--- config.mk ---
export PLATFORM = asap7
export DESIGN_NAME = clock_gen
export DESIGN_NICKNAME = d
export VERILOG_FILES = /design/src/rtl/clock_gen_pkg.sv /design/src/rtl/clock_gen_rst_sync.sv /design/src/rtl/clock_gen.sv
export SDC_FILE = /design/constraint.sdc
export NUM_CORES = 1
export LEC_CHECK = 0
export BUFFER_PORTS_ARGS = -buffer_cell BUFx2_ASAP7_75t_R
export CAP_MARGIN = 20
export CORE_AREA = 2 2 6.1 6.3
export CORNER = TC
export CTS_BUF_LIST = BUFx8_ASAP7_75t_R
export DETAILED_ROUTE_END_ITERATION = 12
export DIE_AREA = 0 0 8.1 8.3
export PLACE_DENSITY_LB_ADDON = 0.08
export SYNTH_ARGS = -nofsm -noshare
export SYNTH_HDL_FRONTEND = slang
export SYNTH_SLANG_ARGS = --single-unit
--- constraint.sdc ---
# times in ps, capacitances in fF
create_clock -name clk12 -period 220 [get_ports clk12]
set_input_delay 11 -clock clk12 [delete_from_list [all_inputs] [get_ports clk12]]
set_output_delay 11 -clock clk12 [all_outputs]
set_load 3 [all_outputs]
--- src/rtl/clock_gen_pkg.sv ---
// clock_gen_pkg: shared phase types, one-hot constants and decode helper for clock_gen
package clock_gen_pkg;
  localparam int NUM_PHASES = 4;
  typedef logic [1:0] phase_t;
  localparam logic [NUM_PHASES-1:0] PH1_OH = 4'b0001;
  localparam logic [NUM_PHASES-1:0] PH2_OH = 4'b0010;
  localparam logic [NUM_PHASES-1:0] PH3_OH = 4'b0100;
  localparam logic [NUM_PHASES-1:0] PH4_OH = 4'b1000;
  function automatic phase_t oh2idx(input logic [NUM_PHASES-1:0] oh);
    return {oh[3] | oh[2], oh[3] | oh[1]};
  endfunction
endpackage

--- src/rtl/clock_gen_rst_sync.sv ---
// clock_gen_rst_sync: 2-flop reset synchroniser, asynchronous assert, synchronous deassert
module clock_gen_rst_sync (
  input  logic i_clk,
  input  logic i_rst_n,
  output logic o_rst_n
);
  logic [1:0] r_sync;
  always_ff @(posedge i_clk or negedge i_rst_n)
    if (!i_rst_n) r_sync <= '0;
    else r_sync <= {r_sync[0], 1'b1};
  assign o_rst_n = r_sync[1];
endmodule

--- src/rtl/clock_gen.sv ---
// clock_gen: four-phase non-overlapping clock generator, each phase high DIV clk12 cycles
// Define CLOCKGEN_SAFE_EN to add the one-hot ring checker with sticky phase_err and forced recovery.
module clock_gen #(
  parameter int DIV = 1
) (
  input  logic       clk12,
  input  logic       rst_n,
  output logic       phi1,
  output logic       phi2,
  output logic       phi3,
  output logic       phi4,
  output logic [1:0] phase,
  output logic       cycle_start,
  output logic       phase_err
);
  import clock_gen_pkg::*;
  localparam int CW = $clog2(DIV) + 1;
  logic                  w_run;
  logic                  w_wrap;
  logic                  w_bad;
  logic                  w_cs_nxt;
  logic [NUM_PHASES-1:0] w_rot;
  logic [NUM_PHASES-1:0] w_ring_nxt;
  logic [CW-1:0]         w_cnt_nxt;
  logic [NUM_PHASES-1:0] r_ring;
  logic [CW-1:0]         r_cnt;
  phase_t                r_phase;
  logic                  r_cs;
  logic                  r_live;
  clock_gen_rst_sync u_rst_sync (
    .i_clk   (clk12),
    .i_rst_n (rst_n),
    .o_rst_n (w_run)
  );
  assign w_wrap = r_cnt == CW'(DIV - 1);
  assign w_rot  = {r_ring[NUM_PHASES-2:0], r_ring[NUM_PHASES-1]};
`ifdef CLOCKGEN_SAFE_EN
  logic r_err;
  assign w_bad = r_live && !$onehot(r_ring);
  always_ff @(posedge clk12 or negedge rst_n)
    if (!rst_n) r_err <= 1'b0;
    else if (w_bad) r_err <= 1'b1;
  assign phase_err = r_err;
`else
  assign w_bad     = 1'b0;
  assign phase_err = 1'b0;
`endif
  // the first live edge and a detected fault both (re)start at phi1 with a full window
  always_comb begin
    w_ring_nxt = (!r_live || w_bad) ? PH1_OH : w_wrap ? w_rot : r_ring;
    w_cnt_nxt  = (!r_live || w_bad || w_wrap) ? '0 : r_cnt + 1'b1;
    w_cs_nxt   = w_ring_nxt[0] && (!r_live || w_bad || !r_ring[0]);
  end
  always_ff @(posedge clk12 or negedge rst_n)
    if (!rst_n) begin
      r_live  <= 1'b0;
      r_ring  <= '0;
      r_cnt   <= '0;
      r_phase <= '0;
      r_cs    <= 1'b0;
    end else if (w_run) begin
      r_live  <= 1'b1;
      r_ring  <= w_ring_nxt;
      r_cnt   <= w_cnt_nxt;
      r_phase <= oh2idx(w_ring_nxt);
      r_cs    <= w_cs_nxt;
    end
  assign phi1        = r_ring[0];
  assign phi2        = r_ring[1];
  assign phi3        = r_ring[2];
  assign phi4        = r_ring[3];
  assign phase       = r_phase;
  assign cycle_start = r_cs;
endmodule

Word-level counts from Yosys, hierarchy flattened
Index checks and enable logic that the tools add are counted.
{"block": "totals", "reg_bits": 11, "input_bits": 2, "out_inout_bits": 8, "wordCells": 18}
{"block": "op_classes", "n_addsub": 1, "n_mux": 3, "bitwise": 3, "reduce_logical": 5}
{"op": "4-bit 2-to-1 mux", "n": 2}
{"op": "1-bit zero test", "n": 2}
{"op": "1-bit logical OR", "n": 2}
{"op": "1-bit bitwise OR", "n": 2}
{"op": "1-bit adder (second input constant)", "n": 1}
{"op": "1-bit logical AND", "n": 1}
{"op": "1-bit 2-to-1 mux", "n": 1}
{"op": "1-bit NOT", "n": 1}

Logic depth before layout (Yosys ltp)
Gate-level depths: netlist (run 1).
{"block": "depth", "word_depth": 3, "mapped_depth": 4, "depth_no_buf": 3}

Hierarchy
Synthesis (run 1) repeated with hierarchy kept, for this count alone.
{"block": "hier_totals", "cells_unflattened": 41, "area_unflattened_um2": 6.444}
{"mod": "clock_gen", "n_inst": 1, "cells_per_inst": 36, "area_per_inst_um2": 5.497, "seq_area_each_um2": 3.033}
{"mod": "clock_gen_rst_sync", "n_inst": 1, "cells_per_inst": 5, "area_per_inst_um2": 0.948, "seq_area_each_um2": 0.758}

Least setup slack after synthesis (run 1)
OpenSTA, ideal clock, no wires.
{"block": "synth_path", "kind": "flip-flop to flip-flop", "start": "register u_rst_sync.r_sync[1]", "end": "register r_ring[3]", "setup_time_ps": 28.5, "t_arrival_ps": 122.0, "required_ps": 191.5, "slack_ps": 69.5, "path_stages_with_launch": 4, "path_buffers": 1, "period_less_slack_ps": 150.5, "cell_sequence": "DFFASRHQNx1 BUFx6f OR3x1 OAI21x1"}
{"item": "start: declaration", "line": "clock_gen_rst_sync.sv:7", "text": "logic [1:0] r_sync;"}
{"item": "start signal: assignment", "line": "clock_gen_rst_sync.sv:10", "text": "else r_sync <= {r_sync[0], 1'b1};"}
{"item": "end signal: assignment", "line": "clock_gen.sv:63", "text": "r_ring <= w_ring_nxt;"}
{"item": "end: declaration", "line": "clock_gen.sv:25", "text": "logic [NUM_PHASES-1:0] r_ring;"}

==> impl_results.md, run 1 <==
- Status: completed
- Final setup fails: 0
- Final worst-path cycle share: 79.1%
- Clock latency on the worst-skew pair: between 40 and 50 ps
- Sequential area share after synthesis: 62.5%
- Final worst slack: between 40 and 50 ps
- Detailed-placement wirelength estimate: 88.7 um
- Final Critical Period: 174 ps
- RD Place Congestion: 0.516
- Initial core utilization: 37.5%
- Hold Slack: 1.56 ps
- Yosys cell types: 14
- Arrival time worst endpoint: 197 ps
- Number of diodes: 0
- Critical Path Fanout Max: 10
- Pin count of the biggest net entering global routing: 11
- Final Slew Violations: 0
- Core area: 16.2 um2
- Root Buffer Master: BUFx8
- Syn_area_per_cell: 0.164 um2
- Relative slew slack: 72.8%
- PwrDens: 18,000 mW/mm2
- I/O pins: 10
- Maximum clock rate: 5740 MHz
- Final net count: 62
- Share of layout cells above drive strength 1: 31.0%
- Flops & latches, synth: 10
- Post-cts sizing count: 0
- Total die area: 67.2 um2
- Clk sinks: 10
- GR Util All Layers: 2.21%
- Ys Warns: 1
- Final ANT Viol Nets: 0
- Total Routed Length: roughly 110 um
- Num rows: 15
- Die W: 8.10 um
- Drt pass-1 iters: 2
- Leakage: 4.50 nW
- TritonCTS clock tree: done
- Setup Crit Path Kind: flop to flop
- DR WL/cell: 1.23 um
- CP endpoint kind: flop
- Max cap viols: 0
- CP required: 242 ps
- First-pass GRT wire length: between 150 and 200 um
- Final std cells w/o fill: 88
- Placed Cells: 83
- Die extent in y: between 8 and 9 um
- VDD IR max: ~4.2 mV
- Kind of start point of the critical path: flop
- Mapped cell area: 6.07 um2
- Final hold violation count: 0
- Setup Buffers After CTS: 0
- Grt ovf: 0
- PortBufs: 8
- Worst Max-Slew Pin Slew: 86.9 ps
- Pre-CTS setup slack: between 40 and 50 ps
- Initial DRC Count: 10
- Vias: 379
- # DRC: 0
- Vias per cell: around 4.3
- Cells after Synth: 37
- Worst Hold Class: input port to async pin
- Clock buffer depth: 2
- RSZ-0062 raised after global routing: false
- Setup Skew: ~0.81 ps
- Vias in the first global route: 361
- Area delta synth->final: 38.7%
- CTS buffer count: 3
- Setup tns final: 0 ps
- Clock slew at reported path FFs: 11 ps
- H-tree levels: 1
==> power by group <==
part	switching (mW)	total, mW	internal [mW]
clock	0.0182	0.0643	0.0461
sequential	0.00583	0.0578	0.0520
combinational	0.0173	0.0293	0.0121
==> worst paths after layout <==
kind                                      start                   end  slack, ps  cells past startpoint
max in group asynchronous                 rst_n             r_ring[1]        208                      3
min in group clk12         u_rst_sync.r_sync[0]  u_rst_sync.r_sync[1]         49                      1
hold / removal                            rst_n              phase[0]          2                      3
hold reg to reg            u_rst_sync.r_sync[0]  u_rst_sync.r_sync[1]         49                      1
setup reg to reg           u_rst_sync.r_sync[1]           cycle_start         46                      3
setup / recovery           u_rst_sync.r_sync[1]           cycle_start         46                      3
==> Yosys cell counts <==
master | instances | area (um2)
AO22x1 | 4 | 0.525
AOI21x1 | 1 | 0.117
BUFx2 | 1 | 0.0729
BUFx6f | 1 | 0.146
DFFASRHQNx1 | 10 | 3.79
INVx1 | 7 | 0.306
INVx2 | 2 | 0.117
NAND2x1 | 3 | 0.262
NOR2x2 | 1 | 0.146
OA21x2 | 2 | 0.204
OAI21x1 | 1 | 0.117
OR3x1 | 2 | 0.175
TIEHIx1 | 1 | 0.0437
TIELOx1 | 1 | 0.0437
==> metrics by stage <==
stage / utilization, % / total power [mW] / cell area (um2)
final: 52.0 / 0.151 / 8.41
after global routing: 52.0 / 0.156 / 8.41
after CTS: 52.0 / 0.153 / 8.41
after detailed placement: 47.8 / 0.0880 / 7.74
after global placement: 47.8 / 0.0877 / 7.74
after floorplan: - / 0.0783 / 6.50
==> cells in the final DEF (no fill, tap or decap), drive strengths merged <==
cell type	count
AO22	4
AOI21	1
BUF	13
DFFASRHQN	10
INV	9
NAND2	3
NOR2	1
OA21	2
OAI21	1
OR3	2
TIEHI	11
TIELO	1
==> cell type report <==
type	instances	area, um2
fill	100	7.77
sequential	10	3.79
multi-input combinational	14	1.55
tap	30	0.875
timing repair buffer	10	0.729
clock buffer	3	0.525
tie	12	0.525
inverter	9	0.423
==> state kept, by name (all words and copies together), names as in the netlist <==
| register | cells |
|---|---|
| r_ring | 4 |
| u_rst_sync.r_sync | 2 |
| phase | 2 |
| cycle_start | 1 |
| r_live | 1 |
==> metal layers <==
metal	track usage [%]	wire length, um	up-vias
M2	4.08	42	212
M3	3.85	49	18
M1	-	-	142
M4	1.80	12	7
M5	1.24	5	0
M6	0	0	0
M7	0	0	-
==> kinds of logic (layout without fill, tap and decap cells) <==
kind of cell / after synthesis / in the layout / share of synthesized area, %
AOI/OAI and AO/OA: 8 / 8 / 15.9
and+or+nand+nor: 6 / 6 / 9.62
other: 2 / 12 / 1.44
buffers and inverters: 11 / 22 / 10.6
DFF: 10 / 10 / 62.5
==> timing repair <==
item,4_1_cts,5_1_grt
endpoints found under the setup margin,0,0
hold endpoints to repair,10,0
hold buffers,2,0
==> worst max-delay path, cell delays in order (launching register included) <==
cell         delay, ps
DFFASRHQNx1         91
NOR2x2              26
OA21x2              24
AOI21x1             13
(Power assumes the default switching activity.)
==> run 2: changes to the inputs <==
--- a/config.mk
+++ b/config.mk
@@ -5,6 +5,7 @@
 export SDC_FILE = /design/constraint.sdc
 export NUM_CORES = 1
 export LEC_CHECK = 0
+export ABC_AREA = 1
 export BUFFER_PORTS_ARGS = -buffer_cell BUFx2_ASAP7_75t_R
 export CAP_MARGIN = 20
 export CORE_AREA = 2 2 6.1 6.3
==> constraint.sdc (replaced) <==
# times in ps, capacitances in fF
create_clock -name clk12 -period 179 [get_ports clk12]
set_input_delay 8.95 -clock clk12 [delete_from_list [all_inputs] [get_ports clk12]]
set_output_delay 8.95 -clock clk12 [all_outputs]
set_load 3 [all_outputs]
==> run 2 against run 1 <==
Compared with the run above: register-to-register slack got worse by 26 ps; clock power up 22%; global-route usage up 0.26 points; flip-flop and latch count unchanged; largest power group unchanged; hold slack better by 13 ps; count of clock-buffer cells in the layout did not move; synthesized area rose by 20%; cell area grew 16%; clock skew is 0.052 ps higher; sequential share of layout area decreased by 6.3 points; core utilization rose by 8.5 points; final cell count increased by 15%.
==> impl_results.md, run 2 <==
- Clock latency on the worst-skew pair: 42 ps (about the same)
- Max cap viols: 0 (unchanged)
- Setup Skew: 0.859 ps (+0.0519 ps)
- Setup tns final: 0 ps (unchanged)
- Share of the synthesized area in the top cell type: 51.9% (-11 points)
- Detailed-placement wirelength estimate: 88.5 um (-0.23%)
- Reg with most FFs: r_ring
- Sequential area share after synthesis: 51.9% (-11 points)
- Initial core utilization: 45.1% (+7.7 points)
- Arrival time worst endpoint: 162 ps (-34 ps)
- TritonCTS clock tree: done
- Vias: 407 (+7.4%)
- H-tree levels: 1 (unchanged)
- CTS buffer count: 3 (unchanged)
- Hold Slack: 14.5 ps (+12.9 ps)
- Max reg flops: 4 (unchanged)
- Final Slew Violations: 0 (unchanged)
- Placed Cells: 93 (+12%)
- Critical Path Fanout Max: 3 (-7)
- Kind of start point of the critical path: flop
- Fillers: 96 (-4.0%)
- Root Buffer Master: BUFx8
- Most common cell in the netlist: DFFASRHQNx1
- Most frequent cells after synthesis: DFFASRHQNx1 (10), NAND2x1 (7), AOI21x1 (5), INVx1 (5), INVx2 (5)
- GR Util All Layers: 2.47% (+0.26 points)
- Final net count: 75 (+21%)
- CP endpoint kind: primary output
- Cells after Synth: 47 (+27%)
- Status: completed
- Relative slew slack: 74.4% (+1.6 points)
- PortBufs: 8 (unchanged)
- RSZ-0062 raised after global routing: false
- Total Routed Length: 114 um (+5.6%)
- Worst r2r src: r_live
- Worst Hold Class: input port to async pin
- Core area: 16.2 um2 (unchanged)
- Die W: 8.10 um (unchanged)
- Maximum clock rate: 5840 MHz
- VDD IR max: 5.21 mV (+24%)
- Grt ovf: 0 (unchanged)
- Initial DRC Count: 7 (-3)
- Final hold violation count: 0 (unchanged)
- Reg2Reg Setup Slack: 20 ps (-26 ps)
- Worst Max-Slew Pin Slew: 81.8 ps (-5.12 ps)
- # DRC: 0 (unchanged)
- Final std cells w/o fill: 101 (+15%)
- Final setup fails: 0 (unchanged)
- Vias in the first global route: 400 (+11%)
- Area contributors post-synth: DFFASRHQNx1 (52%), NAND2x1 (8.4%), AOI21x1 (8.0%)
- Final Critical Period: about 170 ps
- Yosys cell types: 16 (+2)
- I/O pins: 10 (unchanged)
- Num rows: 15 (unchanged)
- Share of layout cells above drive strength 1: 38.0% (+7.0 points)
- Async SR Flop Fraction: 100% (unchanged)
- Clock slew at reported path FFs: 10 ps (about the same)
- Vias per cell: 4.03 (-6.4%)
- Clock buffer depth: 2 (unchanged)
- Commonest cells after routing, fill and taps aside: TIEHIx1 (11), BUFx2 (11), DFFASRHQNx1 (10)
- First-pass GRT wire length: 190 um (+6.7%)
- Die extent in y: 8.30 um (unchanged)
- Syn_area_per_cell: 0.155 um2 (-5.2%)
- PwrDens: 21,100 mW/mm2 (+18%)
- RD Place Congestion: 0.527 (+2.2%)
- Main synth FF type: DFFASRHQNx1
- Pin count of the biggest net entering global routing: 11 (unchanged)
- Final worst-path cycle share: 95.7%
- Total die area: 67.2 um2 (unchanged)
- Leakage: 7.16 nW (+59%)
- Area delta synth->final: 33.9%
- RR Endpoint: r_ring[0]
- Number of diodes: 0 (unchanged)
- Final ANT Viol Nets: 0 (unchanged)
- Ys Warns: 1 (unchanged)
- CP required: 170 ps (-72 ps)
- Clk sinks: 10 (unchanged)
- Drt pass-1 iters: 2 (unchanged)
- R2R cell count: 3 (unchanged)
- Mapped cell area: 7.31 um2 (+20%)
- Flops & latches, synth: 10 (unchanged)
- Area leader, netlist: DFFASRHQNx1
- Setup Crit Path Kind: flop to primary output
- DR WL/cell: 1.13 um (-8.0%)
[run 2: how the worst max path moves through the flow]
stage / end / cells after the start / startpoint / slack [ps]
global route: phi2 / 2 / r_ring[1] / 3
floorplan: r_ring[2] / 4 / u_rst_sync.r_sync[1] / 25
global placement: r_ring[0] / 3 / r_live / 21
finish: phi2 / 2 / r_ring[1] / 8
CTS: phi1 / 2 / r_ring[0] / 3
detailed placement: r_ring[0] / 3 / r_live / 20
[run 2: stage by stage]
step                power (mW)  cell area, um2  setup WS [ps]  utilization, %
detailed placement       0.127            8.86           20.0            54.8
floorplan                0.112            7.74           25.5               -
finish                   0.207            9.78           7.63            60.5
global placement         0.126            8.86           20.7            54.8
global route             0.215            9.78           2.94            60.5
CTS                      0.206            9.61           3.12            59.4
[run 2: critical path: stages, from the launching register on]
cell and delay, ps:
DFFASRHQNx1 70, INVx1 22, BUFx2 28
[run 2: cells by family after synthesis]
logic type	Yosys count	share of synthesized area [%]
flip-flops	10	51.9
buffers and inverters	15	17.0
AND/OR/NAND/NOR	10	14.4
AO/OA/AOI/OAI	10	15.6
other	2	1.20
[run 2: cell type report]
| type | count | area, um2 | share of cell area [%] |
|---|---|---|---|
| clock buffers | 3 | 0.525 | 5.37 |
| inverters | 12 | 0.758 | 7.75 |
| multi-input cells | 20 | 2.19 | 22.4 |
| flip-flops and latches | 10 | 3.79 | 38.7 |
| well taps | 30 | 0.875 | 8.94 |
| tie cells | 12 | 0.525 | 5.37 |
| repair buffers | 14 | 1.12 | 11.5 |
[run 2: repair_timing]
action	4_1_cts	5_1_grt
endpoints found under the hold margin	10	0
hold buffers	3	0
setup endpoints to repair	0	2
setup buffers	0	2
resized for setup	0	0
[run 2: routing by layer]
| layer | routed length [um] | share of wire, % | vias to the layer above | global-route usage (%) |
|---|---|---|---|---|
| M1 | - | - | 170 | - |
| M2 | 38 | 33 | 212 | 4.29 |
| M3 | 50 | 44 | 20 | 3.95 |
| M4 | 14 | 12 | 5 | 1.26 |
| M5 | 11 | 9.6 | 0 | 2.99 |
| M6 | 0 | 0 | 0 | 0 |
| M7 | 0 | 0 | - | 0 |
[run 2: power breakdown]
part           total [mW]  switching, mW  internal, mW
Clock              0.0782         0.0216        0.0566
Sequential         0.0707        0.00860        0.0621
Combinational      0.0580         0.0352        0.0228
==> run 3: changes to the inputs <==
--- a/config.mk
+++ b/config.mk
@@ -5,7 +5,6 @@
 export SDC_FILE = /design/constraint.sdc
 export NUM_CORES = 1
 export LEC_CHECK = 0
-export ABC_AREA = 1
 export BUFFER_PORTS_ARGS = -buffer_cell BUFx2_ASAP7_75t_R
 export CAP_MARGIN = 20
 export CORE_AREA = 2 2 6.1 6.3
==> run 3 against run 2 <==
Compared with the run above: the run now ends with hold timing unresolved; flip-flop and latch count is the same; die area is the same; cell area shrank 11%; clock power grew 29%; first-iteration DRC count shrank 100%; count of clock-buffer cells in the layout grew 1; final cell count shrank 11%; routed wire length shrank 4.4%.
==> impl_results.md, run 3 (synthesized netlist as in run 1, its figures left out) <==
- Num rows: 15 (unchanged)
- GR Util All Layers: 2.14% (-0.33 points)
- Placed cell areas: 7.83 um2 (-12%)
- Most common cell after layout, fill and taps aside: TIEHIx1
- Relative slew slack: 79.9% (+5.4 points)
- Setup Crit Path Kind: flop to primary output
- Die W: 8.10 um (unchanged)
- Leakage: 4.84 nW (-32%)
- Kind of start point of the critical path: flop
- Commonest cells after routing, fill and taps aside: TIEHIx1 (11), DFFASRHQNx1 (10), BUFx2 (10)
- PortBufs: 8 (unchanged)
- Final worst-path cycle share: 94.8% (-0.94 points)
- Reg2Reg Setup Slack: 22 ps (about the same)
- Design Area, Final: 8.68 um2 (-11%)
- Initial DRC Count: 0 (-7)
- Area delta synth->final: 43.0%
- Root Buffer Master: BUFx8
- Clock buffer depth: 2 (unchanged)
- Final setup fails: 0 (unchanged)
- Setup Skew: 0.861 ps (+0.00255 ps)
- CP endpoint kind: primary output
- Reg with most FFs: r_ring
- Cell-by-cell trace of the critical path: INVx1 -> BUFx2
- Critical Path Fanout Max: 4 (+1)
- Final ANT Viol Nets: 0 (unchanged)
- CTS buffer count: 3 (unchanged)
- Pin count of the biggest net entering global routing: 11 (unchanged)
- Core area: 16.2 um2 (unchanged)
- CP required: 170 ps (about the same)
- Die extent in y: 8.30 um (unchanged)
- Max reg flops: 4 (unchanged)
- Worst path top cell family by delay: flip-flops
- Maximum clock rate: 5890 MHz (+0.99%)
- TritonCTS clock tree: done
- CP Buf/Inv Count: 2 (unchanged)
- Status: finished, violations left
- M4 routed WL: 11 um (-21%)
- DR WL/cell: 1.21 um (+7.3%)
- Final net count: 63 (-16%)
- Max stage delay on crit path: 73 ps (+3 ps)
- Share of layout cells above drive strength 1: 33.3% (-4.7 points)
- Clock slew at reported path FFs: 12 ps (about the same)
- RD Place Congestion: 0.510 (-3.2%)
- Clk sinks: 10 (unchanged)
- RSZ-0062 raised after global routing: false
- Final Slew Violations: 0 (unchanged)
- Vias in the first global route: 368 (-8.0%)
- Fillers: 89 (-7.3%)
- Drt pass-1 iters: 1 (-1)
- WL M3: 47 um (-6.0%)
- Routed length on M2: 45 um (+18%)
- Setup tns final: 0 ps (unchanged)
- Failing checks: hold timing
- H-tree levels: 1 (unchanged)
- Detailed-placement wirelength estimate: 87.3 um (-1.4%)
- Slowest stage cell on the critical path: DFFASRHQNx1
- Max cap viols: 0 (unchanged)
- Vias per cell: 4.40 (+9.2%)
- Initial core utilization: 37.5% (-7.7 points)
- # DRC: 0 (unchanged)
- Worst Hold Class: input port to async pin
- Grt ovf: 0 (unchanged)
- Total Routed Length: 109 um (-4.4%)
- Final Critical Period: 170 ps (-1.68 ps)
- Arrival time worst endpoint: 161 ps (-2 ps)
- Final hold violation count: 10 (+10)
- PwrDens: 24,000 mW/mm2 (+13%)
- Hold Slack: -1.14 ps (-15.6 ps)
- Clock latency on the worst-skew pair: 42 ps (about the same)
- Vias: 396 (-2.7%)
- Number of diodes: 0 (unchanged)
- First-pass GRT wire length: 177 um (-6.8%)
- Worst Max-Slew Pin Slew: 64.4 ps (-17.4 ps)
- VDD IR max: 6.18 mV (+19%)
- Total die area: 67.2 um2 (unchanged)
- I/O pins: 10 (unchanged)
-- run 3: cell types whose count changed in the layout (fill, tap and decap cells not counted), moves of 2 or more --
cell     delta
OAI21x1     -3
AOI21x1     -4
AO22x1      +4
OA21x2      +2
INVx2       -3
OR3x1       +2
NAND2x1     -4
INVx1       +2
-- run 3: cell type report --
cell class | count | area, um2 | area share, %
Sequential cell | 10 | 3.79 | 43.7
Multi-Input combinational cell | 14 | 1.55 | 17.8
Tap cell | 30 | 0.875 | 10.1
Timing Repair Buffer | 11 | 0.816 | 9.41
Clock buffer | 4 | 0.700 | 8.07
Tie cell | 12 | 0.525 | 6.05
Inverter | 9 | 0.423 | 4.87
-- run 3: timing repair --
item | 4_1_cts | 5_1_grt
hold buffers | 2 | 0
setup buffers | 0 | 0
hold endpoints to repair | 10 | 0
resized for setup | 0 | 0
-- run 3: where the power goes --
group          internal, mW  switching, mW  leakage, nW
sequential           0.0638        0.00684         1.77
combinational        0.0152         0.0215         2.12
clock                0.0752         0.0253        0.955
total                 0.154         0.0536         4.84
-- run 3: final timing paths --
path,cells after the start,endpoint,start
min in group clk12,1,u_rst_sync.r_sync[1],u_rst_sync.r_sync[0]
max in group asynchronous,3,r_live,rst_n
max,2,phi3,r_ring[2]
max reg2reg,3,cycle_start,u_rst_sync.r_sync[1]
min,3,phase[0],rst_n
min reg2reg,1,u_rst_sync.r_sync[1],u_rst_sync.r_sync[0]
-- run 3: worst min-delay path, cell delays in order --
cell	delay, ps
BUFx2	13
BUFx2	16
BUFx2	31
-- run 3: per-stage QoR --
stage          utilization [%]  hold slack (ps)  setup WS (ps)  power, mW  std cells
3_5_place_dp              48.4             12.3           17.6      0.108         84
3_3_place_gp              48.4             11.4           20.5      0.108         84
6_report                  53.6            -1.14           9.31      0.208         90
2_1_floorplan                -            -12.2           28.5     0.0962         47
5_1_grt                   53.6            0.528           4.95      0.214         90
4_1_cts                   53.6            0.115           8.62      0.209         90
-- run 3: routing by layer --
layer	GRT usage (%)	share of wire [%]
M2	4.08	41
M4	1.68	10
M5	1.18	3.7
M7	0	0
M6	0	0
M3	3.71	43
